[config.mk]
export PLATFORM = asap7
export DESIGN_NAME = multicycle_sequencer
export DESIGN_NICKNAME = d
export VERILOG_FILES = /design/src/rtl/a2k_pkg.sv /design/src/rtl/a2k_opdecode.sv /design/src/rtl/multicycle_sequencer.sv
export SDC_FILE = /design/constraint.sdc
export NUM_CORES = 1
export LEC_CHECK = 0
export BUFFER_PORTS_ARGS = -buffer_cell BUFx2_ASAP7_75t_R
export CORE_ASPECT_RATIO = 1.2
export CORE_MARGIN = 1
export CORE_UTILIZATION = 40
export CORNER = TC
export DETAILED_ROUTE_END_ITERATION = 12
export PLACE_DENSITY = 0.71
export SETUP_SLACK_MARGIN = 50.0
export SLEW_MARGIN = 20
export SYNTH_ARGS = -nofsm -noshare
export SYNTH_HDL_FRONTEND = slang
export SYNTH_SLANG_ARGS = --single-unit
[constraint.sdc]
# times in ps, capacitances in fF
create_clock -name clk -period 330 [get_ports clk]
set_clock_uncertainty 15 [all_clocks]
set_input_delay 16.5 -clock clk [delete_from_list [all_inputs] [get_ports clk]]
set_output_delay 16.5 -clock clk [all_outputs]
set_load 0.5 [all_outputs]
[src/rtl/a2k_pkg.sv]
// Shared encodings for the multicycle sequencer: state codes, opcodes,
// ALU operation codes, PC mux selects and the decoded instruction class.
package a2k_pkg;

    typedef enum logic [2:0] {
        ST_FETCH  = 3'd0,
        ST_DECODE = 3'd1,
        ST_EXEC   = 3'd2,
        ST_MEM    = 3'd3,
        ST_WB     = 3'd4,
        ST_HALT   = 3'd5
    } state_e;

    localparam logic [5:0] OP_RTYPE = 6'b000000;
    localparam logic [5:0] OP_ADDI  = 6'b100000;
    localparam logic [5:0] OP_LW    = 6'b100001;
    localparam logic [5:0] OP_SW    = 6'b100010;
    localparam logic [5:0] OP_ORI   = 6'b100011;
    localparam logic [5:0] OP_ANDI  = 6'b100100;
    localparam logic [5:0] OP_BEQ   = 6'b100101;
    localparam logic [5:0] OP_BNE   = 6'b100110;
    localparam logic [5:0] OP_J     = 6'b111111;

    localparam logic [2:0] ALU_R    = 3'b000;
    localparam logic [2:0] ALU_ADDI = 3'b001;
    localparam logic [2:0] ALU_ANDI = 3'b010;
    localparam logic [2:0] ALU_ORI  = 3'b011;
    localparam logic [2:0] ALU_SW   = 3'b100;
    localparam logic [2:0] ALU_LW   = 3'b101;
    localparam logic [2:0] ALU_BEQ  = 3'b110;
    localparam logic [2:0] ALU_BNE  = 3'b111;
    localparam logic [2:0] ALU_NONE = 3'b000;

    localparam logic [1:0] PC_SRC_INC = 2'b00;
    localparam logic [1:0] PC_SRC_BR  = 2'b01;
    localparam logic [1:0] PC_SRC_JMP = 2'b10;

    typedef enum logic [3:0] {
        CLS_R,
        CLS_ADDI,
        CLS_LW,
        CLS_SW,
        CLS_ORI,
        CLS_ANDI,
        CLS_BEQ,
        CLS_BNE,
        CLS_J,
        CLS_ILL
    } op_class_e;

    // Classes whose second ALU operand is the immediate field.
    function automatic logic uses_imm(input op_class_e cls);
        return (cls == CLS_ADDI) || (cls == CLS_ORI) || (cls == CLS_ANDI) ||
               (cls == CLS_LW)   || (cls == CLS_SW);
    endfunction

endpackage

[src/rtl/a2k_opdecode.sv]
// Combinational opcode decoder: instruction class, ALU operation and an
// illegal-opcode flag.
module a2k_opdecode
    import a2k_pkg::*;
(
    input  logic [5:0] opcode,
    output op_class_e  op_class,
    output logic [2:0] alu_op,
    output logic       illegal
);

    always_comb begin
        op_class = CLS_ILL;
        alu_op   = ALU_NONE;
        illegal  = 1'b0;
        case (opcode)
            OP_RTYPE: begin op_class = CLS_R;    alu_op = ALU_R;    end
            OP_ADDI:  begin op_class = CLS_ADDI; alu_op = ALU_ADDI; end
            OP_LW:    begin op_class = CLS_LW;   alu_op = ALU_LW;   end
            OP_SW:    begin op_class = CLS_SW;   alu_op = ALU_SW;   end
            OP_ORI:   begin op_class = CLS_ORI;  alu_op = ALU_ORI;  end
            OP_ANDI:  begin op_class = CLS_ANDI; alu_op = ALU_ANDI; end
            OP_BEQ:   begin op_class = CLS_BEQ;  alu_op = ALU_BEQ;  end
            OP_BNE:   begin op_class = CLS_BNE;  alu_op = ALU_BNE;  end
            OP_J:     begin op_class = CLS_J;    alu_op = ALU_NONE; end
            default:  begin op_class = CLS_ILL;  alu_op = ALU_NONE; illegal = 1'b1; end
        endcase
    end

endmodule

[src/rtl/multicycle_sequencer.sv]
// Multicycle control sequencer: FETCH/DECODE/EXEC/MEM/WB control strobes,
// memory stall watchdog, sticky fault flags and a retired-instruction counter.
module multicycle_sequencer
    import a2k_pkg::*;
#(
    parameter int STALL_LIMIT = 16,
    parameter int CNT_W       = 16
) (
    input  logic             clk,
    input  logic             rst_n,
    input  logic [5:0]       opcode,
    input  logic             zero,
    input  logic             mem_ready,
    output logic             pc_write,
    output logic             ir_write,
    output logic             mem_req,
    output logic             mem_we,
    output logic             regdst,
    output logic             regwrite,
    output logic             memtoreg,
    output logic             alusrc,
    output logic [1:0]       pc_src,
    output logic [2:0]       ALUop,
    output logic [2:0]       state,
    output logic             illegal,
    output logic             bus_err,
    output logic             halted,
    output logic [CNT_W-1:0] instr_count
);

    localparam int WAIT_W = $clog2(STALL_LIMIT + 1);
    localparam logic [WAIT_W-1:0] WAIT_LAST = WAIT_W'(STALL_LIMIT - 1);

    state_e            state_q, state_d;
    logic [5:0]        op_q, op_d;
    logic [WAIT_W-1:0] wait_q, wait_d;
    logic [CNT_W-1:0]  cnt_q, cnt_d;
    logic              illegal_q, illegal_d;
    logic              bus_err_q, bus_err_d;
    logic              run_q, run_d;
    logic              enter_fetch;
    logic              stall_hit;

    logic [5:0]        dec_op;
    op_class_e         dec_cls;
    logic [2:0]        dec_alu;
    logic              dec_illegal;

    // DECODE acts on the live opcode; later states use the latched copy.
    assign dec_op = (state_q == ST_DECODE) ? opcode : op_q;

    a2k_opdecode u_opdecode (
        .opcode   (dec_op),
        .op_class (dec_cls),
        .alu_op   (dec_alu),
        .illegal  (dec_illegal)
    );

    // A stall on the last allowed cycle trips the watchdog; ready still wins.
    assign stall_hit = !mem_ready && (wait_q >= WAIT_LAST);

    always_comb begin
        state_d     = state_q;
        op_d        = op_q;
        wait_d      = wait_q;
        cnt_d       = cnt_q;
        illegal_d   = illegal_q;
        bus_err_d   = bus_err_q;
        run_d       = 1'b1;
        enter_fetch = 1'b0;
        case (state_q)
            ST_FETCH: begin
                if (run_q) begin
                    if (mem_ready) begin
                        state_d = ST_DECODE;
                    end else if (stall_hit) begin
                        state_d   = ST_HALT;
                        bus_err_d = 1'b1;
                    end else begin
                        wait_d = wait_q + 1'b1;
                    end
                end
            end
            ST_DECODE: begin
                op_d = opcode;
                if (dec_illegal) begin
                    state_d   = ST_HALT;
                    illegal_d = 1'b1;
                end else if (dec_cls == CLS_J) begin
                    enter_fetch = 1'b1;
                end else begin
                    state_d = ST_EXEC;
                end
            end
            ST_EXEC: begin
                case (dec_cls)
                    CLS_BEQ, CLS_BNE: enter_fetch = 1'b1;
                    CLS_LW, CLS_SW: begin
                        state_d = ST_MEM;
                        wait_d  = '0;
                    end
                    default: state_d = ST_WB;
                endcase
            end
            ST_MEM: begin
                if (mem_ready) begin
                    if (dec_cls == CLS_LW) begin
                        state_d = ST_WB;
                    end else begin
                        enter_fetch = 1'b1;
                    end
                end else if (stall_hit) begin
                    state_d   = ST_HALT;
                    bus_err_d = 1'b1;
                end else begin
                    wait_d = wait_q + 1'b1;
                end
            end
            ST_WB:   enter_fetch = 1'b1;
            ST_HALT: state_d = ST_HALT;
            default: state_d = ST_HALT;
        endcase
        if (enter_fetch) begin
            state_d = ST_FETCH;
            wait_d  = '0;
            cnt_d   = cnt_q + 1'b1;
        end
    end

    always_ff @(posedge clk or negedge rst_n) begin
        if (!rst_n) begin
            state_q   <= ST_FETCH;
            op_q      <= OP_RTYPE;
            wait_q    <= '0;
            cnt_q     <= '0;
            illegal_q <= 1'b0;
            bus_err_q <= 1'b0;
            run_q     <= 1'b0;
        end else begin
            state_q   <= state_d;
            op_q      <= op_d;
            wait_q    <= wait_d;
            cnt_q     <= cnt_d;
            illegal_q <= illegal_d;
            bus_err_q <= bus_err_d;
            run_q     <= run_d;
        end
    end

    // Strobes react within the cycle to mem_ready and zero, so they are
    // decoded from the registered state rather than registered themselves.
    always_comb begin
        pc_write = 1'b0;
        ir_write = 1'b0;
        mem_req  = 1'b0;
        mem_we   = 1'b0;
        regdst   = 1'b0;
        regwrite = 1'b0;
        memtoreg = 1'b0;
        alusrc   = 1'b0;
        pc_src   = PC_SRC_INC;
        ALUop    = ALU_NONE;
        case (state_q)
            ST_FETCH: begin
                if (run_q) begin
                    mem_req = 1'b1;
                    if (mem_ready) begin
                        ir_write = 1'b1;
                        pc_write = 1'b1;
                        pc_src   = PC_SRC_INC;
                    end
                end
            end
            ST_DECODE: begin
                if (!dec_illegal && dec_cls == CLS_J) begin
                    pc_write = 1'b1;
                    pc_src   = PC_SRC_JMP;
                end
            end
            ST_EXEC: begin
                ALUop  = dec_alu;
                alusrc = uses_imm(dec_cls);
                if (dec_cls == CLS_BEQ) begin
                    pc_write = zero;
                    pc_src   = PC_SRC_BR;
                end else if (dec_cls == CLS_BNE) begin
                    pc_write = !zero;
                    pc_src   = PC_SRC_BR;
                end
            end
            ST_MEM: begin
                mem_req = 1'b1;
                mem_we  = (dec_cls == CLS_SW);
                ALUop   = dec_alu;
                alusrc  = uses_imm(dec_cls);
            end
            ST_WB: begin
                regwrite = 1'b1;
                regdst   = (dec_cls == CLS_R);
                memtoreg = (dec_cls == CLS_LW);
            end
            default: ;
        endcase
    end

    assign state       = state_q;
    assign illegal     = illegal_q;
    assign bus_err     = bus_err_q;
    assign halted      = (state_q == ST_HALT);
    assign instr_count = cnt_q;

endmodule

* Yosys cells after proc, flatten, opt, wreduce, memory -nomap -nowiden
Cells that the tools add are included.
Storage, ports and cells: register bits 33, input port bits 10, output and inout bits 35, logic and storage cells 108
Cells by class: add/sub/neg operators 2, magnitude comparators 1, equality and inequality tests 28, mux-type cells 48, bitwise logic cells 1, reductions and logical operators 21
Operator list (number):
- == test 6 bit, second input constant | 8
- one-hot mux 4 bit (9 select lines) | 1
- 2-to-1 mux 3 bit | 9
- 2-to-1 mux 5 bit | 5
- 2-to-1 mux 1 bit | 22
- one-hot mux 3 bit (7 select lines) | 1
- adder 16 x 1 -> 16 bit, second input constant | 1
- == test 4 x 3 -> 1 bit, second input constant | 4
- one-hot mux 3 bit (5 select lines) | 1
- one-hot mux 5 bit (3 select lines) | 1
- OR reduction 9 bit | 1
- == test 4 x 2 -> 1 bit, second input constant | 2
- != test 4 bit, second input constant | 2
- == test 3 x 2 -> 1 bit, second input constant | 2
- == test 3 bit, second input constant | 2
- logical NOT 6 bit | 1
- 2-to-1 mux 6 bit | 1
- != test 3 bit, second input constant | 2
- one-hot mux 3 bit (2 select lines) | 1
- OR reduction 2 bit | 3
- adder 5 x 1 -> 5 bit, second input constant | 1
- >= comparator 5 x 4 -> 1 bit, second input constant | 1
- AND reduction 5 bit | 1
- == test 4 x 1 -> 1 bit, second input constant | 1
- 19 further kinds | 27

* Longest topological paths before layout
Gate-level depths: netlist (run 1).
word-level depth 10, mapped depth 10, mapped depth without buffers 8

* By module
Synthesis (run 1) repeated with hierarchy kept, for this count alone.
Unflattened totals: cells, all modules 219, area total of the unflattened synthesis 30.793 µm²
Modules (own cells, without submodules):
- multicycle_sequencer | instances 1, cells an instance 193, area each 28.285 µm², seq. area each 12.510 µm²
- a2k_opdecode | instances 1, cells an instance 26, area each 2.508 µm², seq. area each 0.000 µm²

* Worst setup path before layout (run 1)
Ideal clock, no wire load.
path kind register to register, start point register state_q[2] (netlist: state[2]), end point register cnt_q[2] (netlist: instr_count[2]), setup time 24.5 ps, arrival 309.0 ps, data required time 290.5 ps, path slack -18.5 ps, stages on the path, launching flop included 9, path buffers 1, clock period less this slack 348.5 ps, cells stage by stage DFFASRHQNx1 BUFx6f NAND2x2 OR4x1 AO222x2 OAI21x1 AND3x1 OR3x1 XNOR2x1
Between the ends: cells in the longest elaborated chain, start to end 8, elaborated cells between the ends (all ways) 27, classes of those cells eq/ne: 16; mux: 8; reduce/logical: 3
Ends and longest elaborated chain:
- from (decl) | RTL line multicycle_sequencer.sv:34 | state_e state_q, state_d;
- from (signal assigned) | RTL line multicycle_sequencer.sv:140 | state_q <= state_d;
- == test 3 x 1 -> 1 bit | RTL line multicycle_sequencer.sv:50, multicycle_sequencer.sv:71
- 2-to-1 mux 6 bit
- == test 6 bit / logical NOT 6 bit (equally long branches) | RTL line a2k_opdecode.sv:16 | case (opcode)
- one-hot mux 4 bit (9 select lines) | RTL line a2k_opdecode.sv:16
- == test 4 x 2 -> 1 bit (tied with other cells) | RTL line multicycle_sequencer.sv:107 | if (dec_cls == CLS_LW) begin
- 2-to-1 mux 1 bit (tied with other cells) | RTL line multicycle_sequencer.sv:107
- 2-to-1 mux 1 bit (on tied branches) | RTL line multicycle_sequencer.sv:106, multicycle_sequencer.sv:86, multicycle_sequencer.sv:96
- one-hot mux 1 bit (4 select lines) (*) | RTL line multicycle_sequencer.sv:71 | case (state_q)
- to (signal assigned) | RTL line multicycle_sequencer.sv:143 | cnt_q <= cnt_d;
- to (decl) | RTL line multicycle_sequencer.sv:37 | logic [CNT_W-1:0] cnt_q, cnt_d;
Mark *: on every way between the ends. The rest lies on a longest branch, timed or not. A chain may end at the register's enable or synchronous reset.

* Worst setup path after layout (run 1)
start point register state_q[1] (netlist: state[1]), end point output port pc_write
Between the ends: cells in the longest elaborated chain, start to end 8, elaborated cells between the ends (all ways) 23, classes of those cells eq/ne: 13; mux: 6; reduce/logical: 4
Ends and longest elaborated chain:
- == test 3 x 1 -> 1 bit | RTL line multicycle_sequencer.sv:50, multicycle_sequencer.sv:163
- 2-to-1 mux 6 bit
- == test 6 bit / logical NOT 6 bit (equally long branches) | RTL line a2k_opdecode.sv:16
- one-hot mux 4 bit (9 select lines) | RTL line a2k_opdecode.sv:16
- == test 4 x 3 -> 1 bit / == test 4 bit (equally long branches) | RTL line multicycle_sequencer.sv:186, multicycle_sequencer.sv:175
- 2-to-1 mux 1 bit / logical AND 1 bit (equally long branches) | RTL line multicycle_sequencer.sv:186, multicycle_sequencer.sv:175
- 2-to-1 mux 1 bit (on tied branches) | RTL line multicycle_sequencer.sv:183, multicycle_sequencer.sv:175
- one-hot mux 1 bit (3 select lines) (*) | RTL line multicycle_sequencer.sv:163 | case (state_q)
- to (decl) | RTL line multicycle_sequencer.sv:14 | output logic pc_write,
Marks and branches as above.

==> metrics.txt, run 1 <==
CP Depth=9; top-count cell post-synth=INVx1; status=finished with violations; # fillers=426; Yosys reg bits=33; Final Hold Viols=4; gp weighted congestion=0.6048; Core Util, Final=0.6193; proportion of netlist area held by the largest area contributor=0.3825; minimum clock period=377.6 ps; Vias/cell=6.080; RSZ-0062 raised after global routing=yes; maximum clock rate=2.648 GHz; total iterations of the first detailed-routing run=3; Clock Sink Count=33; Crit. End Element=output pin; area of the multi-input gates=19.45 sq um; sequential share of power=0.202; Buf/Inv on CP=3; # placed instances=417; prevailing post-synth register cell=DFFASRHQNx1; crit path cell chain=NAND2x2 > BUFx3 > OR4x1 > OA21x2 > BUFx3 > NAND2x1 > OA211x2 > OR3x1 > BUFx3; top sig layer=M5; Core Rows=36; Post-Place Cell Area=42.12 sq um; mapped cell area=32.70 sq um; most frequent cells after synthesis=INVx1 (35), DFFASRHQNx1 (33), AND2x2 (18), AND3x1 (16); diodes inserted=0; Iter 0 DRT Violations=46; Largest delay share family, worst path=simple AND/OR/NAND/NOR gates; Reg2Reg Setup Slack=-34 ps; Crit Path Category=flop to output pin; Top Ports=45; hpwl dp=570.8 um; CP Launch Point=state[1]; Setup TNS=-883.5 ps; M2 WL=278 um; Rel. slew slack=0.5075; Worst-path clk slew=33 ps; Distinct cells, synth=39; Syn Area/Cell=0.1380 sq um; Clk Latency, worst-skew pair=52 ps; WL/cell=1.704 um; Final Max Slew Viols=0; Comb power frac=0.727; PwrDens=18140 nW/um^2; Static Leakage=45.90 nW; GRT Util Overall=0.08106; Worst Hold Slack=-1.230 ps; drt drc=0; CTS tree=built; Vias=2815; area grow syn2layout=51.09%; Synth area leaders=DFFASRHQNx1 (38%), AND2x2 (4.8%), XNOR2x1 (4.8%); Die Footprint=122.1 sq um; clock power share=0.071; CP max FO=7; PnR worst setup slack=-47.60 ps; internal power=0.5397 mW; Psw=0.3565 mW; final cell count without fillers=463; VDD IR-drop max=4.407 mV; # setup viols final=34; first-pass GRT wire length=1252 um; failing checks=negative hold slack, negative setup slack; Congestion Overflow GR=0; RR Startpoint=state[2]; crit path launch type=flop; remaining antenna violation count=0; reg2reg end=wait_q[1]; Worst Path Required=299 ps; fin nets=400; Worst EP arrival=346 ps; Synth Instances=237; M4 wire len=75 um; slowest CP cell=DFFASRHQNx1; area leader, netlist=DFFASRHQNx1; Setup crit end=pc_write; CP max stage delay=80 ps; largest net degree at the start of global routing=34; HP Class=input pin to asynchronous set/reset pin; Post-synth ARST share=1.000; Die H=11.91 um; synth warn=1; clk buf depth=2; M3 wire len=410 um; design area=49.41 sq um; layout cell share with drive strength beyond 1=0.5090; Slew @ Worst Pin=157.6 ps; die width=10.25 um; Clock H-tree levels=2; Max Cap Violations=0; Num CTS Buffers=5; core footprint=79.78 sq um; IO buf count=44; WL final=789 um; vias in the first global route=2745; Initial Util=0.4099; fin crit share=1.144; r2r worst-path depth=7; CTS root buf=BUFx2; Sequential Area=12.51 sq um; switching share of power=0.3978; most numerous cell on the critical path=BUFx3; sequential fraction of the synthesis area=0.3825
==> cell usage in the layout (no fill, tap or decap), types with 4 or more instances in the layout <==
master       netlist  final
XNOR2x1            9      9
OR3x1             12     11
DFFASRHQNx1       33     33
AND2x4             2     10
NOR2x1            11      9
AND3x1            16      8
TIEHIx1            1     34
AND2x2            18     10
AND3x4             1      6
OR4x1             12     12
OA211x2            4      4
NAND2x1            8      6
AO21x1             9      8
BUFx3              1     52
XNOR2x2            5      5
BUFx6f             5     28
BUFx2              1     46
OA21x2             8      8
INVx1             35     33
OAI21x1           12     12
==> kinds of logic (layout without fill, tap and decap cells) <==
family                 count (synthesis)  in the layout  share of synthesized area
AND/OR/NAND/NOR                       93             93                     0.2733
other                                  1             34                   0.001337
flip-flops                            33             33                     0.3825
buffers and inverters                 45            165                    0.07936
XOR/XNOR                              16             16                    0.08248
AO/OA/AOI/OAI                         49             50                     0.1810
==> stage by stage <==
step | hold WS, ps | total power, mW | setup slack, ps
final | -1.230 | 0.8963 | -47.60
after global placement | 30.21 | 0.6569 | -15.40
after detailed placement | 31.09 | 0.6617 | -19.87
after global routing | 2.326 | 0.9256 | -57.13
after CTS | 1.136 | 0.8505 | -47.83
after floorplan | -19.66 | 0.5205 | -8.446
==> power by group through the flow <==
stage / Sequential, mW / Clock (mW) / Combinational, mW
after floorplan: 0.183 / 0 / 0.338
after global placement: 0.184 / 0 / 0.473
after detailed placement: 0.185 / 0 / 0.477
after CTS: 0.181 / 0.0646 / 0.605
after global routing: 0.183 / 0.0684 / 0.674
final: 0.181 / 0.0637 / 0.651
==> timing repair <==
item	CTS	global route
hold buffers	7	0
pin swaps	44	25
resized for setup	48	24
cloned	1	0
setup endpoints to repair	39	39
endpoints found under the hold margin	37	0
setup buffers	23	7
==> final cells by class <==
cell class,instances,share of cell area
tie,34,0.03010
sequential,33,0.2532
inverter,38,0.03570
multi-input combinational,159,0.3936
tap,72,0.04249
timing repair buffer,119,0.2331
clock buffer,8,0.01180
==> routing by layer <==
metal  GRT usage  up-vias
M7             0        -
M6             0        0
M5       0.02409        0
M4       0.02790       26
M3        0.1757      169
M2        0.1655     1549
M1             -     1071
==> flip-flops by register name, indices dropped and copies added, names as in the netlist <==
signal,flops
run_q,1
illegal,1
wait_q,5
op_q,6
bus_err,1
instr_count,16
state,3
==> worst min-delay path: stages <==
cell   delay [ps]
BUFx2          13
BUFx2          16
BUFx2          63
==> worst min path at each step <==
stage / from / end / depth (start not counted)
final: rst_n / op_q[4] / 3
after global routing: mem_ready / bus_err / 4
after CTS: rst_n / op_q[4] / 3
after detailed placement: rst_n / op_q[4] / 1
after global placement: rst_n / op_q[4] / 1
after floorplan: rst_n / bus_err / 0
(Power assumes the default switching activity.)
==> run 2, diff against run 1 <==
--- a/config.mk
+++ b/config.mk
@@ -8,10 +8,10 @@
 export BUFFER_PORTS_ARGS = -buffer_cell BUFx2_ASAP7_75t_R
 export CORE_ASPECT_RATIO = 1.2
 export CORE_MARGIN = 1
-export CORE_UTILIZATION = 40
+export CORE_UTILIZATION = 51
 export CORNER = TC
 export DETAILED_ROUTE_END_ITERATION = 12
-export PLACE_DENSITY = 0.71
+export PLACE_DENSITY = 0.85
 export SETUP_SLACK_MARGIN = 50.0
 export SLEW_MARGIN = 20
 export SYNTH_ARGS = -nofsm -noshare
==> run 2 against run 1 <==
Against the previous run:
- the run ends with negative setup slack unresolved
- combinational power down 11%
- non-clock buffer count shrank 8
- first-iteration DRC count increased by 6.5%
- power is 7.9% lower
- utilization increased by 14 points
- sequential share of layout area rose by 0.97 points
==> metrics.txt, run 2 (synthesis results as in run 1) <==
status=finished with violations; failing checks=negative setup slack; minimum clock period=378.0 ps; Clock Sink Count=33; clock power share=0.081; Final Max Slew Viols=0; Max Cap Violations=0; Comb power frac=0.699; hpwl dp=553.8 um; Worst Hold Slack=1.960 ps; WL final=785 um; GRT Util Overall=0.09564; CTS root buf=BUFx2; Vias/cell=6.348; HP Class=input pin to flop; Post-Place Cell Area=41.71 sq um; Static Leakage=43.67 nW; switching share of power=0.4113; remaining antenna violation count=0; Slew @ Worst Pin=146.6 ps; Clock H-tree levels=2; # fillers=272; Setup TNS=-1130 ps; CP max FO=7; Congestion Overflow GR=0; Core Rows=32; area of the multi-input gates=19.22 sq um; total power=0.8251 mW; min-delay src=mem_ready; # setup viols final=33; Crit Path Category=flop to output pin; CP Launch Point=state[2]; Iter 0 DRT Violations=49; Crit. End Element=output pin; crit path launch type=flop; max reg flops=16; Die H=10.77 um; pre-CTS setup slack=-21.99 ps; Clk Latency, worst-skew pair=52 ps; Rel. slew slack=0.5420; most numerous cell on the critical path=BUFx3; total iterations of the first detailed-routing run=4; fin crit share=1.146; Final Hold Viols=0; internal power=0.4857 mW; Vias=2831; RSZ-0062 raised after global routing=yes; Top Ports=45; WL/cell=1.760 um; crit path cell chain=NAND2x2 > BUFx3 > OAI21x1 > AOI22x1 > BUFx3 > AND3x1 > OA211x2 > OR3x1 > BUFx3; final cell count without fillers=446; sequential share of power=0.220; fin nets=392; slowest CP cell=DFFASRHQNx1; Worst EP arrival=347 ps; # placed instances=407; largest net degree at the start of global routing=34; RR Startpoint=state[2]; design area=47.59 sq um; maximum clock rate=2.645 GHz; CP max stage delay=78 ps; first-pass GRT wire length=1209 um; Sequential Area=12.51 sq um; Worst Path Required=299 ps; area grow syn2layout=45.52%; IO buf count=44; clk buf depth=2; diodes inserted=0; core footprint=62.52 sq um; CTS tree=built; vias in the first global route=2604; Initial Util=0.5231; gp weighted congestion=0.5874; Worst-path clk slew=31 ps; drt drc=0; Core Util, Final=0.7612; PnR worst setup slack=-48.03 ps; commonest non-fill, non-tap cell in the layout=BUFx2; Die Footprint=100.3 sq um; die width=9.310 um; layout cell share with drive strength beyond 1=0.4817; most frequent cells in the layout=BUFx2 (50), BUFx3 (49), INVx1 (34), TIEHIx1 (34), DFFASRHQNx1 (33); Num CTS Buffers=5; VDD IR-drop max=4.216 mV; Psw=0.3393 mW; Reg2Reg Setup Slack=-44 ps; PwrDens=17340 nW/um^2
-- run 2: cell types whose count changed in the layout (fill, tap and decap cells not counted), sizes merged --
cell	before	now
BUF	127	118
-- run 2: power groups by stage --
stage	logic (mW)	registers (mW)	clock network (mW)
2_1_floorplan	0.338	0.183	0
3_3_place_gp	0.460	0.184	0
3_5_place_dp	0.466	0.185	0
4_1_cts	0.539	0.181	0.0673
5_1_grt	0.598	0.183	0.0701
6_report	0.577	0.181	0.0670
-- run 2: final cells by class --
| cell class | instances | area share |
|---|---|---|
| sequential | 33 | 0.2629 |
| inverter | 38 | 0.03738 |
| clock buffer | 7 | 0.01287 |
| multi-input combinational | 159 | 0.4038 |
| tie | 34 | 0.03125 |
| timing repair buffer | 111 | 0.2126 |
| tap | 64 | 0.03922 |
-- run 2: path summary, 6_finish.rpt --
path | to | cells past startpoint
setup / recovery | pc_write | 9
hold / removal | bus_err | 4
setup reg to reg | instr_count[12] | 10
hold reg to reg | illegal | 1
max in group asynchronous | instr_count[7] | 4
min in group asynchronous | bus_err | 4
-- run 2: per-layer routing --
layer	vias up	track usage	wire length (um)
M4	30	0.02730	93
M6	0	0	0
M7	-	0	0
M1	1053	-	-
M2	1529	0.1960	251
M5	0	0.03768	31
M3	219	0.2045	408
-- run 2: timing repair --
item | CTS | global route
endpoints found under the hold margin | 38 | 1
endpoints found under the setup margin | 38 | 38
pin swaps | 35 | 19
resized for setup | 28 | 22
setup buffers | 14 | 8
hold buffers | 8 | 1
gates cloned | 1 | 0
-- run 2: critical path, delay by kind of cell (launching register included) --
family	cells	cell delay, ps
AOI/OAI and AO/OA	3	74
buffers and inverters	3	69
DFF	1	78
and+or+nand+nor	3	70
==> run 3, diff against run 2 <==
--- a/config.mk
+++ b/config.mk
@@ -10,6 +10,7 @@
 export CORE_MARGIN = 1
 export CORE_UTILIZATION = 51
 export CORNER = TC
+export CTS_CLUSTER_SIZE = 25
 export DETAILED_ROUTE_END_ITERATION = 12
 export PLACE_DENSITY = 0.85
 export SETUP_SLACK_MARGIN = 50.0
==> constraint.sdc (replaced) <==
# times in ps, capacitances in fF
create_clock -name clk -period 340 [get_ports clk]
set_clock_uncertainty 15 [all_clocks]
set_input_delay 17 -clock clk [delete_from_list [all_inputs] [get_ports clk]]
set_output_delay 17 -clock clk [all_outputs]
set_load 0.5 [all_outputs]
==> run 3 against run 2 <==
Against the previous run:
- the flow still finishes with violations (negative setup slack)
- non-clock buffer count is 8 higher
- combinational power is 7.3% higher
- wire length is 8.3% higher
- sequential cell count stayed put
- sequential power hardly changed
- via count is 4.7% higher
- global-route usage is 0.89 points higher
- worst setup slack worse by 0.17 ps
- critical path depth is 1 higher
- sequential share of layout area is 0.74 points lower
- register-to-register slack better by 10 ps
- critical endpoint unchanged
==> metrics.txt, run 3 (synthesis results as in run 1) <==
status=finished with violations; failing checks=negative setup slack; Num CTS Buffers=5; clk buf depth=2; diodes inserted=0; gp weighted congestion=0.5888; reg2reg end=instr_count[6]; Clock H-tree levels=2; Clock Sink Count=33; layout cell share with drive strength beyond 1=0.4974; crit path cell chain=NAND2x2 > BUFx6f > OAI21x1 > AOI22x1 > BUFx3 > BUFx6f > AND3x1 > OA211x2 > OR3x1 > BUFx3; GRT Util Overall=0.1045; largest net degree at the start of global routing=34; commonest non-fill, non-tap cell in the layout=BUFx3; VDD IR-drop max=3.964 mV; r2r worst-path depth=10; Vias=2965; fin nets=399; HP Class=input pin to flop; # setup viols final=33; Die H=10.77 um; Core Util, Final=0.7833; Clk Latency, worst-skew pair=53 ps; first-pass GRT wire length=1334 um; final cell count without fillers=454; Largest delay share family, worst path=buffers and inverters; area grow syn2layout=49.75%; hpwl dp=547 um; WL/cell=1.872 um; slowest CP cell=DFFASRHQNx1; fin crit share=1.142; Crit Path Category=flop to output pin; Max Cap Violations=0; remaining antenna violation count=0; Iter 0 DRT Violations=19; WL final=850 um; M4 wire len=107 um; CTS tree=built; CP max stage delay=79 ps; Worst Hold Slack=4.189 ps; core footprint=62.52 sq um; WHS Endpoint=op_q[3]; RSZ-0062 raised after global routing=yes; total iterations of the first detailed-routing run=3; maximum clock rate=2.576 GHz; M3 wire len=457 um; Static Leakage=45.81 nW; max reg flops=16; CP max FO=5; PwrDens=17940 nW/um^2; PnR worst setup slack=-48.20 ps; Vias/cell=6.531; Hold Path Stages=3; CTS root buf=BUFx2; Worst-path clk slew=35 ps; Rel. slew slack=0.5178; Initial Util=0.5231; Final Max Slew Viols=0; Worst EP arrival=356 ps; Final Hold Viols=0; most frequent cells in the layout=BUFx3 (51), BUFx2 (47), INVx1 (34), TIEHIx1 (34), DFFASRHQNx1 (33); Worst Path Required=308 ps; Crit. End Element=output pin; Top Ports=45; crit path launch type=flop; minimum clock period=388.2 ps; Buf/Inv on CP=4; Setup TNS=-881.5 ps; M2 WL=255 um; Reg2Reg Setup Slack=-34 ps; min-delay src=opcode[3]; Core Rows=32; vias in the first global route=2747; RR Startpoint=state[2]; die width=9.310 um; Die Footprint=100.3 sq um; IO buf count=44; # placed instances=403; Congestion Overflow GR=0; drt drc=0; Slew @ Worst Pin=154.3 ps
run 3: cell types whose count changed in the layout (fill, tap and decap cells not counted), sizes merged:
cell / before / now
BUF: 118 / 127
AO31: 2 / 1
run 3: where the power goes:
| group | switching, mW | internal [mW] | total (mW) |
|---|---|---|---|
| combinational | 0.280 | 0.339 | 0.619 |
| clock | 0.0401 | 0.0424 | 0.0824 |
| sequential | 0.0315 | 0.146 | 0.178 |
| total | 0.351 | 0.527 | 0.879 |
run 3: tightest hold or removal path, delay by kind of cell:
family | cells | cell delay, ps
AND/OR/NAND/NOR | 2 | 58
buffers and inverters | 1 | 16
run 3: worst max-delay path by stage:
| stage | startpoint | end | slack, ps | cells past startpoint |
|---|---|---|---|---|
| after global placement | state[0] | instr_count[6] | -6 | 7 |
| after CTS | state[1] | pc_write | -39 | 10 |
| after global routing | state[1] | pc_write | -56 | 10 |
| final | state[1] | pc_write | -48 | 10 |
| after floorplan | state[1] | instr_count[6] | 2 | 9 |
| after detailed placement | state[1] | instr_count[11] | -11 | 7 |
run 3: what timing repair did:
action	4_1_cts	5_1_grt
pin swaps	41	29
endpoints found under the setup margin	36	38
resized for setup	47	16
setup buffers	26	8
gates cloned	0	0
hold buffers	8	1
hold endpoints to repair	38	1
run 3: per-stage QoR:
| step | setup slack, ps | power [mW] | cell area, sq um |
|---|---|---|---|
| after global placement | -5.946 | 0.6164 | 41.36 |
| after detailed placement | -11.28 | 0.6226 | 41.36 |
| after CTS | -38.60 | 0.8220 | 47.33 |
| after global routing | -55.62 | 0.9028 | 48.97 |
| after floorplan | 1.554 | 0.5052 | 34.26 |
| final | -48.20 | 0.8787 | 48.97 |
run 3: final cells by class:
type                            instances  area (sq um)
Multi-Input combinational cell        158         19.00
Fill cell                             263         13.54
Sequential cell                        33         12.51
Timing Repair Buffer                  119         11.50
Tap cell                               64         1.866
Inverter                               38         1.764
Tie cell                               34         1.487
Clock buffer                            8        0.8456
run 3: per-layer routing:
| layer | vias up | global-route usage | share of wire |
|---|---|---|---|
| M1 | 1064 | - | - |
| M2 | 1592 | 0.2078 | 0.30 |
| M3 | 276 | 0.2378 | 0.54 |
| M4 | 33 | 0.03301 | 0.13 |
| M5 | 0 | 0.02599 | 0.034 |
| M6 | 0 | 0 | 0 |
| M7 | - | 0 | 0 |
